--- src/rtl/adder_pkg.sv ---
// rtl/adder_pkg.sv - shared helpers and parameter rules for the pipelined adder
package adder_pkg;

  // Bits added by each pipeline stage.
  function automatic int chunk_width(input int width, input int stages);
    return (stages > 0) ? (width / stages) : 1;
  endfunction

  // WIDTH/STAGES combinations the skewed pipeline can be built for.
  function automatic bit params_legal(input int width, input int stages);
    return (width >= 2) && (stages >= 1) && (stages <= width) && ((width % stages) == 0);
  endfunction

endpackage

--- src/rtl/ha.sv ---
// rtl/ha.sv - single-bit half adder
module ha (
  input  logic a,
  input  logic b,
  output logic s,
  output logic c
);

  assign s = a ^ b;
  assign c = a & b;

endmodule

--- src/rtl/rca_chunk.sv ---
// rtl/rca_chunk.sv - combinational W-bit ripple-carry adder built from half adders
module rca_chunk #(
  parameter int W = 4
) (
  input  logic [W-1:0] a,
  input  logic [W-1:0] b,
  input  logic         ci,
  output logic [W-1:0] s,
  output logic         co
);

  // One full adder per bit: two half adders plus an OR for the carry.
  // Each bit keeps its own carry net so the chain is not one self-dependent vector.
  for (genvar i = 0; i < W; i++) begin : g_fa
    logic c_in;
    logic s1;
    logic c1;
    logic c2;
    logic c_out;

    if (i == 0) begin : g_lsb
      assign c_in = ci;
    end else begin : g_chain
      assign c_in = g_fa[i-1].c_out;
    end

    ha u_ha_ab (.a(a[i]), .b(b[i]), .s(s1),   .c(c1));
    ha u_ha_ci (.a(s1),   .b(c_in), .s(s[i]), .c(c2));

    assign c_out = c1 | c2;
  end

  assign co = g_fa[W-1].c_out;

endmodule

--- src/rtl/pipe_adder.sv ---
// rtl/pipe_adder.sv - skewed pipelined adder with carry-in/out, overflow and valid/ready
module pipe_adder
  import adder_pkg::*;
#(
  parameter int WIDTH  = 16,
  parameter int STAGES = 4
) (
  input  logic             clk,
  input  logic             rst_n,
  input  logic [WIDTH-1:0] a,
  input  logic [WIDTH-1:0] b,
  input  logic             cin,
  input  logic             in_valid,
  output logic             in_ready,
  output logic [WIDTH-1:0] s,
  output logic             cout,
  output logic             ovf,
  output logic             out_valid,
  input  logic             out_ready
);

  localparam int CHUNK = chunk_width(WIDTH, STAGES);

  if (!params_legal(WIDTH, STAGES)) begin : g_bad_params
    $error("pipe_adder: WIDTH must be >= 2, 1 <= STAGES <= WIDTH, WIDTH divisible by STAGES");
  end

  // Whole pipe moves together; it only freezes when a result is waiting and not taken.
  logic en;

  assign en       = out_ready | ~out_valid;
  assign in_ready = en;

  // Stage k consumes operand chunk k. Its slot carries the sum bits produced so far
  // plus only the operand bits still to be consumed, so slot widths shrink/grow along the pipe.
  for (genvar k = 0; k < STAGES; k++) begin : g_stage
    localparam int LO  = k * CHUNK;
    localparam int HI  = LO + CHUNK;
    localparam int REM = WIDTH - HI;

    logic [WIDTH-LO-1:0] op_a;
    logic [WIDTH-LO-1:0] op_b;
    logic                ci;
    logic                vi;
    logic [CHUNK-1:0]    chunk_s;
    logic                chunk_c;
    logic [HI-1:0]       s_nxt;
    logic [HI-1:0]       s_q;
    logic                c_q;
    logic                v_q;

    if (k == 0) begin : g_head
      assign op_a  = a;
      assign op_b  = b;
      assign ci    = cin;
      assign vi    = in_valid;
      assign s_nxt = chunk_s;
    end else begin : g_body
      assign op_a  = g_stage[k-1].g_fwd.a_q;
      assign op_b  = g_stage[k-1].g_fwd.b_q;
      assign ci    = g_stage[k-1].c_q;
      assign vi    = g_stage[k-1].v_q;
      assign s_nxt = {chunk_s, g_stage[k-1].s_q};
    end

    rca_chunk #(.W(CHUNK)) u_rca (
      .a  (op_a[CHUNK-1:0]),
      .b  (op_b[CHUNK-1:0]),
      .ci (ci),
      .s  (chunk_s),
      .co (chunk_c)
    );

    // Partial sum, chunk carry and valid flag; bubbles shift like real data.
    always_ff @(posedge clk or negedge rst_n) begin
      if (!rst_n) begin
        s_q <= '0;
        c_q <= 1'b0;
        v_q <= 1'b0;
      end else if (en) begin
        s_q <= s_nxt;
        c_q <= chunk_c;
        v_q <= vi;
      end
    end

    if (REM > 0) begin : g_fwd
      logic [REM-1:0] a_q;
      logic [REM-1:0] b_q;

      // Operand bits above this chunk ride alongside for the later stages.
      always_ff @(posedge clk or negedge rst_n) begin
        if (!rst_n) begin
          a_q <= '0;
          b_q <= '0;
        end else if (en) begin
          a_q <= op_a[WIDTH-LO-1:CHUNK];
          b_q <= op_b[WIDTH-LO-1:CHUNK];
        end
      end
    end else begin : g_tail
      logic ovf_q;

      // Last stage still sees both operand sign bits, so overflow is settled here.
      always_ff @(posedge clk or negedge rst_n) begin
        if (!rst_n) begin
          ovf_q <= 1'b0;
        end else if (en) begin
          ovf_q <= (op_a[CHUNK-1] == op_b[CHUNK-1]) & (chunk_s[CHUNK-1] != op_a[CHUNK-1]);
        end
      end
    end
  end

  assign s         = g_stage[STAGES-1].s_q;
  assign cout      = g_stage[STAGES-1].c_q;
  assign ovf       = g_stage[STAGES-1].g_tail.ovf_q;
  assign out_valid = g_stage[STAGES-1].v_q;

endmodule

--- config.mk ---
export PLATFORM = ihp-sg13g2
export DESIGN_NAME = pipe_adder
export DESIGN_NICKNAME = d
export VERILOG_FILES = /design/src/rtl/adder_pkg.sv /design/src/rtl/ha.sv /design/src/rtl/rca_chunk.sv /design/src/rtl/pipe_adder.sv
export SDC_FILE = /design/constraint.sdc
export NUM_CORES = 1
export LEC_CHECK = 0
export BUFFER_PORTS_ARGS = -buffer_cell sg13g2_buf_2
export CAP_MARGIN = 20
export CORE_ASPECT_RATIO = 1.1
export CORE_MARGIN = 30
export CORE_UTILIZATION = 57
export DETAILED_ROUTE_END_ITERATION = 7
export PLACE_DENSITY = 0.81
export SYNTH_ARGS = -nofsm -noshare
export SYNTH_HDL_FRONTEND = slang
export SYNTH_SLANG_ARGS = --single-unit
--- constraint.sdc ---
create_clock -name clk -period 1.1 [get_ports clk]
set_input_delay 0.055 -clock clk [delete_from_list [all_inputs] [get_ports clk]]
set_output_delay 0.055 -clock clk [all_outputs]
set_load 0.01 [all_outputs]
After elaboration in Yosys (flattened, before gate mapping)
Cells that the tools add are included.
{"block": "totals", "regBits": 97, "input_bits": 37, "word_cells": 104}
{"block": "op_classes", "eq_ne": 2, "n_bitwise": 83}
{"operator": "$and A1 B1 Y1", "n": 33}
{"operator": "$xor A1 B1 Y1", "n": 32}
{"operator": "$or A1 B1 Y1", "n": 17}
{"operator": "$eq A1 B1 Y1", "n": 1}
{"operator": "$ne A1 B1 Y1", "n": 1}
{"operator": "$not A1 Y1", "n": 1}

Longest topological paths before layout
Gate-level depths: netlist of run 1.
{"block": "depth", "depth_word": 10, "depth_mapped": 8}

By module
From an unflattened synthesis of run 1, not the netlist that was laid out.
{"block": "unflattened", "hier_cells": 290, "hier_area_um2": 7622.3}
{"mod": "pipe_adder", "n_inst": 1, "cells_each": 210, "area_each_um2": 6722.4, "seq_area_each_um2": 4751.9}
{"mod": "ha", "n_inst": 32, "cells_each": 2, "area_each_um2": 23.6, "seq_area_each_um2": 0.0}
{"mod": "rca_chunk", "n_inst": 4, "cells_each": 4, "area_each_um2": 36.3, "seq_area_each_um2": 0.0}

Least setup slack after synthesis of run 1
OpenSTA, ideal clock, no wires.
{"block": "synth_timing", "path_type": "reg2reg", "start": "register g_stage[2].g_fwd.a_q[0]", "end": "register g_stage[3].g_tail.ovf_q (netlist: ovf)", "setup_time_ns": 0.127, "arrival_time_ns": 0.784, "t_required_ns": 0.973, "slack_ns": 0.189, "stages_incl_launch_ff": 6, "path_buffers": 0, "path_cell_list": "dfrbpq_1 -> a22oi_1 -> a21o_2 -> a21oi_2 -> mux2_1 -> o21ai_1"}
{"block": "synth_between", "elab_chain_cells": 10, "word_cells_on_any_way": 11}
{"element": "from (decl)", "line": "pipe_adder.sv:88", "rtl": "logic [REM-1:0] a_q;"}
{"element": "from (signal assigned)", "line": "pipe_adder.sv:97", "rtl": "a_q <= op_a[WIDTH-LO-1:CHUNK];"}
{"element": "$xor A1 B1 Y1", "line": "ha.sv:9", "rtl": "assign s = a ^ b;"}
{"element": "$and A1 B1 Y1", "line": "ha.sv:10", "rtl": "assign c = a & b;"}
{"element": "$or A1 B1 Y1 *", "line": "rca_chunk.sv:30", "rtl": "assign c_out = c1 | c2;"}
{"element": "$and A1 B1 Y1 *", "line": "ha.sv:10"}
{"element": "$or A1 B1 Y1 *", "line": "rca_chunk.sv:30"}
{"element": "$and A1 B1 Y1 *", "line": "ha.sv:10"}
{"element": "$or A1 B1 Y1 *", "line": "rca_chunk.sv:30"}
{"element": "$xor A1 B1 Y1 *", "line": "ha.sv:9"}
{"element": "$ne A1 B1 Y1 *", "line": "pipe_adder.sv:109", "rtl": "ovf_q <= (op_a[CHUNK-1] == op_b[CHUNK-1]) & (chunk_s[CHUNK-1] != op_a[CHUNK-1]);"}
{"element": "$and A1 B1 Y1 *", "line": "pipe_adder.sv:109"}
{"element": "to (signal assigned)", "line": "pipe_adder.sv:109"}
{"element": "to (decl)", "line": "pipe_adder.sv:102", "rtl": "logic ovf_q;"}
Every way passes the cells marked *; elsewhere a longest branch is shown, timed or not.
A chain may end at the register's enable or synchronous reset.

Final worst setup path of run 1
{"block": "layout_timing", "start": "register g_stage[2].c_q", "end": "register g_stage[3].g_tail.ovf_q (netlist: ovf)"}
{"block": "layout_between", "elab_chain_cells": 9}
{"element": "from (decl)", "line": "pipe_adder.sv:49", "rtl": "logic c_q;"}
{"element": "from (signal assigned)", "line": "pipe_adder.sv:82", "rtl": "c_q <= chunk_c;"}
{"element": "$and A1 B1 Y1", "line": "ha.sv:10"}
{"element": "$or A1 B1 Y1", "line": "rca_chunk.sv:30"}
{"element": "$and A1 B1 Y1", "line": "ha.sv:10"}
{"element": "$or A1 B1 Y1", "line": "rca_chunk.sv:30"}
{"element": "$and A1 B1 Y1", "line": "ha.sv:10"}
{"element": "$or A1 B1 Y1", "line": "rca_chunk.sv:30"}
{"element": "$xor A1 B1 Y1", "line": "ha.sv:9"}
{"element": "$ne A1 B1 Y1", "line": "pipe_adder.sv:109"}
{"element": "$and A1 B1 Y1", "line": "pipe_adder.sv:109"}
Every way passes these cells.

==> impl_metrics.yaml, run 1 <==
global_route:
  grt_pass1_wl_um: 20000
  grt_pass1_vias: 3099
  use_metal4: 0
  busiest_layer: "Metal2"
  grt.metal2_usage: 0.141
  groute.usage.overall: 0.0543
  gr-usage-metal3: 0.0830
  antenna_found_initial: 0
  gr-total-overflow: 0
  grt_max_degree: 17
synth:
  ys_ff_latch: 97
  synth_area_um2: 7980
  synthFlopType: "dfrbpq_1"
  yosysWarningCount: 1
  synth_cell_type_count: 28
  synth_fp_nets: 376
  syn_inst: 339
  yosysSeqAreaShare: 0.596
  postSynthAreaPerCell_um2: 23.5
timing:
  drv_fanout: 1
  hold_viol: 0
  setup_slack_ns: 0.0775
  grt_setup_unrepaired: "no"
  period_share: 0.930
  fmax_ghz: 0.978
  fin_crit_ns: 1.02
  clock_skew_ns: 0.00397
  slew-limit-headroom: 0.911
  worst_pin_slew_ns: 0.223
  setup_tns_ns: 0
  finalSetupViolCount: 0
  timing.hold.ws_ns: 0.0334
  slew_viol_final: 0
power_and_ir_drop:
  power_leakage_nw: 331
  switching_share: 0.226
  pwr-share-seq: 0.585
  p_comb_frac: 0.257
  clock_power_share: 0.158
  pwr_density_cell_nw_per_um2: 1330
  irDropWorstVdd_mv: 23.3
  switchingPower_w: 0.00288
  p_int_w: 0.00984
setup_path:
  start_kind: "flip-flop"
  path_buf_inv: 0
  r2r_cells: 5
  crit_path_max_fanout: 5
  max_stage_delay_ns: 0.24
  worst-path-stages: 5
  end_kind: "flip-flop"
  cpLargestDelayFamily: "compound AO/OA/AOI/OAI gates"
  criticalPathCategory: "flip-flop to flip-flop"
  slowest_stage: "dfrbpq_1"
  crit_path_cell_trace: "a22oi_1, a21o_2, a21oi_2, mux2_1, o21ai_1"
  critPathRequiredTime_ns: 1.30
  crit_arrival_ns: 1.23
die:
  io_pins: 57
  die_x_um: 173
  tap_cells: 0
  die_area_um2: 31800
  die_h_um: 184
  start_util: 0.587
  core_um2: 13600
  fp-row-count: 32
drt:
  dr_total_vias: 2846
  routedWlPerCell_um: 25.5
  route.detailed.drc: 0
  drt-total-wl_um: 12500
  first_pass_iters: 4
  ant_nets: 0
  viasPerCell: 5.81
  drt_iter0_markers: 84
cells_and_area:
  fillers: 569
  final_area_um2: 9570
  nNetsFinal: 514
  drive_gt1_frac: 0.192
  syn_to_final_growth_pct: 19.9
  diodes: 0
placement:
  dpl_worst_slack_ns: 0.0879
  gp_congestion: 0.502
  hpwl_um: 9550
  io_buffers: 56
  post_dp_cell_area_um2: 8570
cts:
  clock_path_buffers: 2
  cts_sinks: 97
  cts_buffers: 17
  clk_pin_slew_ns: 0.04
  root_buffer: "buf_4"
  cts_tree: "done"
  clkLatencyLatePin_ns: 0.33
  htreeDepth: 4
status:
  failed_checks: "fanout limit"
  status: "finished with violations"
min_path:
  min_path_type: "input port to flip-flop"
  holdPathStages: 4
flow_run:
  max-cap-violations: 0
-- cell families (layout without fill, tap and decap cells) --
family	Yosys count	in the layout	synth area share
xor+xnor	29	29	0.0528
buf+inv	17	168	0.0380
compound gates	52	52	0.0678
mux	78	78	0.177
flops	97	97	0.596
simple gates	66	66	0.0685
-- registers in the layout (all words and copies together), names as in the netlist --
name               flops
out_valid              1
g_stage.s_q           24
cout                   1
ovf                    1
g_stage.v_q            3
s                     16
g_stage.g_fwd.b_q     24
g_stage.c_q            3
g_stage.g_fwd.a_q     24
-- placed cells by master, fill, tap and decap left out --
| master | synthesis | layout |
|---|---|---|
| nand3_1 | 2 | 2 |
| a22oi_1 | 1 | 1 |
| buf_1 | 1 | 37 |
| inv_1 | 2 | 17 |
| a221oi_1 | 3 | 3 |
| or2_2 | 1 | 1 |
| nor2b_2 | 1 | 1 |
| and2_1 | 2 | 2 |
| nor2_1 | 17 | 17 |
| a21oi_1 | 9 | 9 |
| dfrbpq_1 | 97 | 97 |
| nand2b_1 | 1 | 1 |
| buf_2 | 1 | 63 |
| dlygate4sd3_1 | 0 | 29 |
| xnor2_1 | 18 | 18 |
| xor2_1 | 11 | 11 |
| o21ai_1 | 27 | 27 |
| or2_1 | 3 | 3 |
| a21oi_2 | 3 | 3 |
| nor3_1 | 3 | 3 |
| a21o_1 | 8 | 8 |
| nand2_1 | 31 | 31 |
| buf_4 | 2 | 2 |
| nor3_2 | 3 | 3 |
| buf_8 | 10 | 19 |
| mux2_1 | 78 | 78 |
| nand3b_1 | 2 | 2 |
| inv_4 | 1 | 1 |
| a21o_2 | 1 | 1 |
-- per-layer routing --
metal	wire length, um	vias up
Metal5	0	-
Metal1	-	1553
Metal4	98	0
Metal2	7150	1272
Metal3	5230	21
-- final timing paths --
| path | start | endpoint | slack [ns] |
|---|---|---|---|
| min in group asynchronous | rst_n | g_stage[2].v_q | 0.05 |
| worst max register to register | g_stage[2].c_q | ovf | 0.08 |
| worst max-delay path | g_stage[2].c_q | ovf | 0.08 |
| worst min register to register | g_stage[0].s_q[1] | g_stage[0].s_q[1] | 0.28 |
| worst min-delay path | b[1] | g_stage[0].s_q[1] | 0.03 |
| max in group asynchronous | rst_n | g_stage[1].s_q[6] | 0.72 |
-- timing repair --
| item | 4_1_cts | 5_1_grt |
|---|---|---|
| endpoints found under the hold margin | 27 | 0 |
| pin swaps | 0 | 0 |
| setup buffers | 1 | 2 |
| hold buffers | 29 | 0 |
| resized for setup | 3 | 1 |
| setup endpoints to repair | 1 | 4 |
-- synth_stat cells, types with 8 or more instances --
library cell / instances / area [um^2]
nor2_1: 17 / 123
xnor2_1: 18 / 261
o21ai_1: 27 / 245
a21o_1: 8 / 102
nand2_1: 31 / 225
buf_8: 10 / 236
xor2_1: 11 / 160
a21oi_1: 9 / 81.6
dfrbpq_1: 97 / 4750
mux2_1: 78 / 1420
-- worst register-to-register path, stage by stage (launching register included) --
cell	delay, ns
dfrbpq_1	0.24
a22oi_1	0.10
a21o_2	0.17
a21oi_2	0.12
mux2_1	0.19
o21ai_1	0.08
-- metrics by stage --
step | utilization | cells | total power (W)
CTS | 0.703 | 488 | 0.0128
finish | 0.704 | 490 | 0.0127
global route | 0.704 | 490 | 0.0133
detailed placement | 0.631 | 426 | 0.0107
global placement | 0.631 | 426 | 0.0105
floorplan | - | 339 | 0.00982
-- power groups by stage --
stage | combinational (W) | sequential (W) | clock [W]
global route | 0.00359 | 0.00759 | 0.00217
CTS | 0.00330 | 0.00747 | 0.00204
detailed placement | 0.00319 | 0.00751 | 0
finish | 0.00327 | 0.00745 | 0.00201
floorplan | 0.00242 | 0.00740 | 0
global placement | 0.00309 | 0.00745 | 0
-- layout make-up --
class,instances,area [um^2],area share
flip-flops and latches,97,4750,0.497
multi-input cells,225,2920,0.305
repair buffers,133,1400,0.146
clock buffers,17,392,0.0410
clock inverters,15,81.6,0.00853
inverters,3,21.8,0.00228
(Power assumes the default switching activity.)
==> inputs of run 2 (changes only) <==
--- a/config.mk
+++ b/config.mk
@@ -9,9 +9,9 @@
 export CAP_MARGIN = 20
 export CORE_ASPECT_RATIO = 1.1
 export CORE_MARGIN = 30
-export CORE_UTILIZATION = 57
+export CORE_UTILIZATION = 62
 export DETAILED_ROUTE_END_ITERATION = 7
-export PLACE_DENSITY = 0.81
+export PLACE_DENSITY = 0.87
 export SYNTH_ARGS = -nofsm -noshare
 export SYNTH_HDL_FRONTEND = slang
 export SYNTH_SLANG_ARGS = --single-unit
==> constraint.sdc (replaced) <==
create_clock -name clk -period 1.2 [get_ports clk]
set_input_delay 0.06 -clock clk [delete_from_list [all_inputs] [get_ports clk]]
set_output_delay 0.06 -clock clk [all_outputs]
set_load 0.01 [all_outputs]
==> impl_metrics.yaml, run 2 (synthesis results as in run 1) <==
status:
  status: "finished with violations"
  failed_checks: "fanout limit"
drt:
  routedWlPerCell_um: 25.0
  drt_iter0_markers: 84
  ant_nets: 0
  viasPerCell: 5.78
  drt-total-wl_um: 12100
  route.detailed.drc: 0
  dr_total_vias: 2803
  first_pass_iters: 4
min_path:
  min_path_type: "input port to flip-flop"
  worstHoldEndpoint: "g_stage[0].s_q[0]"
  hp-start: "b[0]"
  holdPathStages: 4
power_and_ir_drop:
  p_int_w: 0.00899
  clock_power_share: 0.158
  irDropWorstVdd_mv: 12.3
  switching_share: 0.225
  pwr-share-seq: 0.592
  power_leakage_nw: 275
  pwr_density_cell_nw_per_um2: 1220
  switchingPower_w: 0.00260
  p_comb_frac: 0.249
die:
  start_util: 0.633
  die_h_um: 179
  die_area_um2: 30100
  fp-row-count: 31
  core_um2: 12600
  io_pins: 57
  tap_cells: 0
  die_x_um: 168
placement:
  dpl_worst_slack_ns: 0.140
  hpwl_um: 9010
  placed_cells: 422
  gp_congestion: 0.505
  io_buffers: 56
timing:
  clock_skew_ns: 0.00510
  slew-limit-headroom: 0.910
  slew_viol_final: 0
  worst_pin_slew_ns: 0.225
  finalSetupViolCount: 0
  hold_viol: 0
  grt_setup_unrepaired: "no"
  setup_tns_ns: 0
  drv_fanout: 1
  fin_crit_ns: 1.14
  fmax_ghz: 0.874
  setup_slack_ns: 0.0554
  period_share: 0.954
cells_and_area:
  fillers: 470
  layout_commonest_cell: "dfrbpq_1"
  stdcell_count: 485
  layout_common_cells: "dfrbpq_1 (97), mux2_1 (78), buf_2 (65)"
  drive_gt1_frac: 0.198
  diodes: 0
  largestRegisters: "g_stage.g_fwd.a_q (24), g_stage.g_fwd.b_q (24), g_stage.s_q (24)"
  nNetsFinal: 509
  syn_to_final_growth_pct: 19.3
  fin_util: 0.755
cts:
  cts_sinks: 97
  cts_buffers: 17
  clk_pin_slew_ns: 0.04
  cts_tree: "done"
  htreeDepth: 4
  clkLatencyLatePin_ns: 0.34
  root_buffer: "buf_4"
  clock_path_buffers: 2
setup_path:
  slowest_stage: "dlygate4sd3_1"
  start_kind: "flip-flop"
  r2r-start: "out_valid"
  crit_path_max_fanout: 8
  crit_path_cell_trace: "nor2b_2, inv_4, buf_2, nand2_1, o21ai_1, dlygate4sd3_1"
  max_stage_delay_ns: 0.38
  criticalPathCategory: "flip-flop to flip-flop"
  r2r_end: "g_stage[0].g_fwd.b_q[2]"
  end_kind: "flip-flop"
  r2r_cells: 6
  critPathRequiredTime_ns: 1.42
  r2r_slack_ns: 0.06
  crit_arrival_ns: 1.37
global_route:
  use_metal4: 0.00137
  grt_pass1_wl_um: 19300
  grt.metal2_usage: 0.152
  gr-usage-metal3: 0.0834
  busiest_layer: "Metal2"
  gr-total-overflow: 0
  grt_max_degree: 17
  antenna_found_initial: 0
  groute.usage.overall: 0.0569
  grt_pass1_vias: 2997
flow_run:
  max-cap-violations: 0
run 2: cell types whose count changed in the layout (fill, tap and decap cells not counted):
cell           delta
buf_1             -8
buf_4             +3
buf_8             -3
buf_2             +2
dlygate4sd3_1     +1
run 2: final cells by class:
cell class                 instances  area (um^2)  share of cell area
multi-input combinational        225         2920               0.307
clock inverter                    15         81.6             0.00858
timing repair buffer             128         1350               0.142
sequential                        97         4750               0.499
inverter                           3         21.8             0.00229
clock buffer                      17          392              0.0412
run 2: repair_timing:
item	in CTS	in global routing
gates resized for setup	1	3
gates cloned	0	0
hold buffers	30	0
hold endpoints to repair	29	0
setup buffers	1	0
endpoints found under the setup margin	1	5
run 2: worst max path at each step:
| stage | cells after the start | slack (ns) | to | start |
|---|---|---|---|---|
| 3_3_place_gp | 4 | 0.19 | g_stage[1].s_q[0] | out_valid |
| 3_5_place_dp | 5 | 0.14 | g_stage[2].g_fwd.a_q[1] | out_valid |
| 4_1_cts | 6 | 0.02 | g_stage[0].g_fwd.b_q[2] | out_valid |
| 6_report | 6 | 0.06 | g_stage[0].g_fwd.b_q[2] | out_valid |
| 2_1_floorplan | 5 | 0.29 | ovf | g_stage[2].g_fwd.a_q[0] |
| 5_1_grt | 6 | 0.01 | g_stage[0].g_fwd.b_q[2] | out_valid |
run 2: stage by stage:
| step | hold WS, ns | instance area [um^2] | total power [W] |
|---|---|---|---|
| floorplan | 0.156 | 7980 | 0.00900 |
| finish | 0.0270 | 9520 | 0.0116 |
| global placement | 0.241 | 8540 | 0.00958 |
| global route | 0.0138 | 9520 | 0.0121 |
| CTS | 0.0112 | 9510 | 0.0117 |
| detailed placement | 0.242 | 8540 | 0.00973 |
run 2: per-layer routing:
layer | routed length, um | part of all wire
Metal2 | 6900 | 0.57
Metal3 | 4990 | 0.41
Metal4 | 217 | 0.018
Metal5 | 0 | 0
run 2: power by group through the flow:
stage               sequential (W)  combinational [W]  clock, W
finish                     0.00686            0.00289   0.00183
global route               0.00700            0.00317   0.00198
CTS                        0.00688            0.00291   0.00187
detailed placement         0.00692            0.00280         0
global placement           0.00687            0.00271         0
floorplan                  0.00679            0.00222         0
run 2: worst max-delay path: cells and delay by family (launching register included):
kind                   cells  cell delay [ns]
AND/OR/NAND/NOR            2             0.21
buffers and inverters      3             0.57
flip-flops                 1             0.19
AO/OA/AOI/OAI              1             0.06
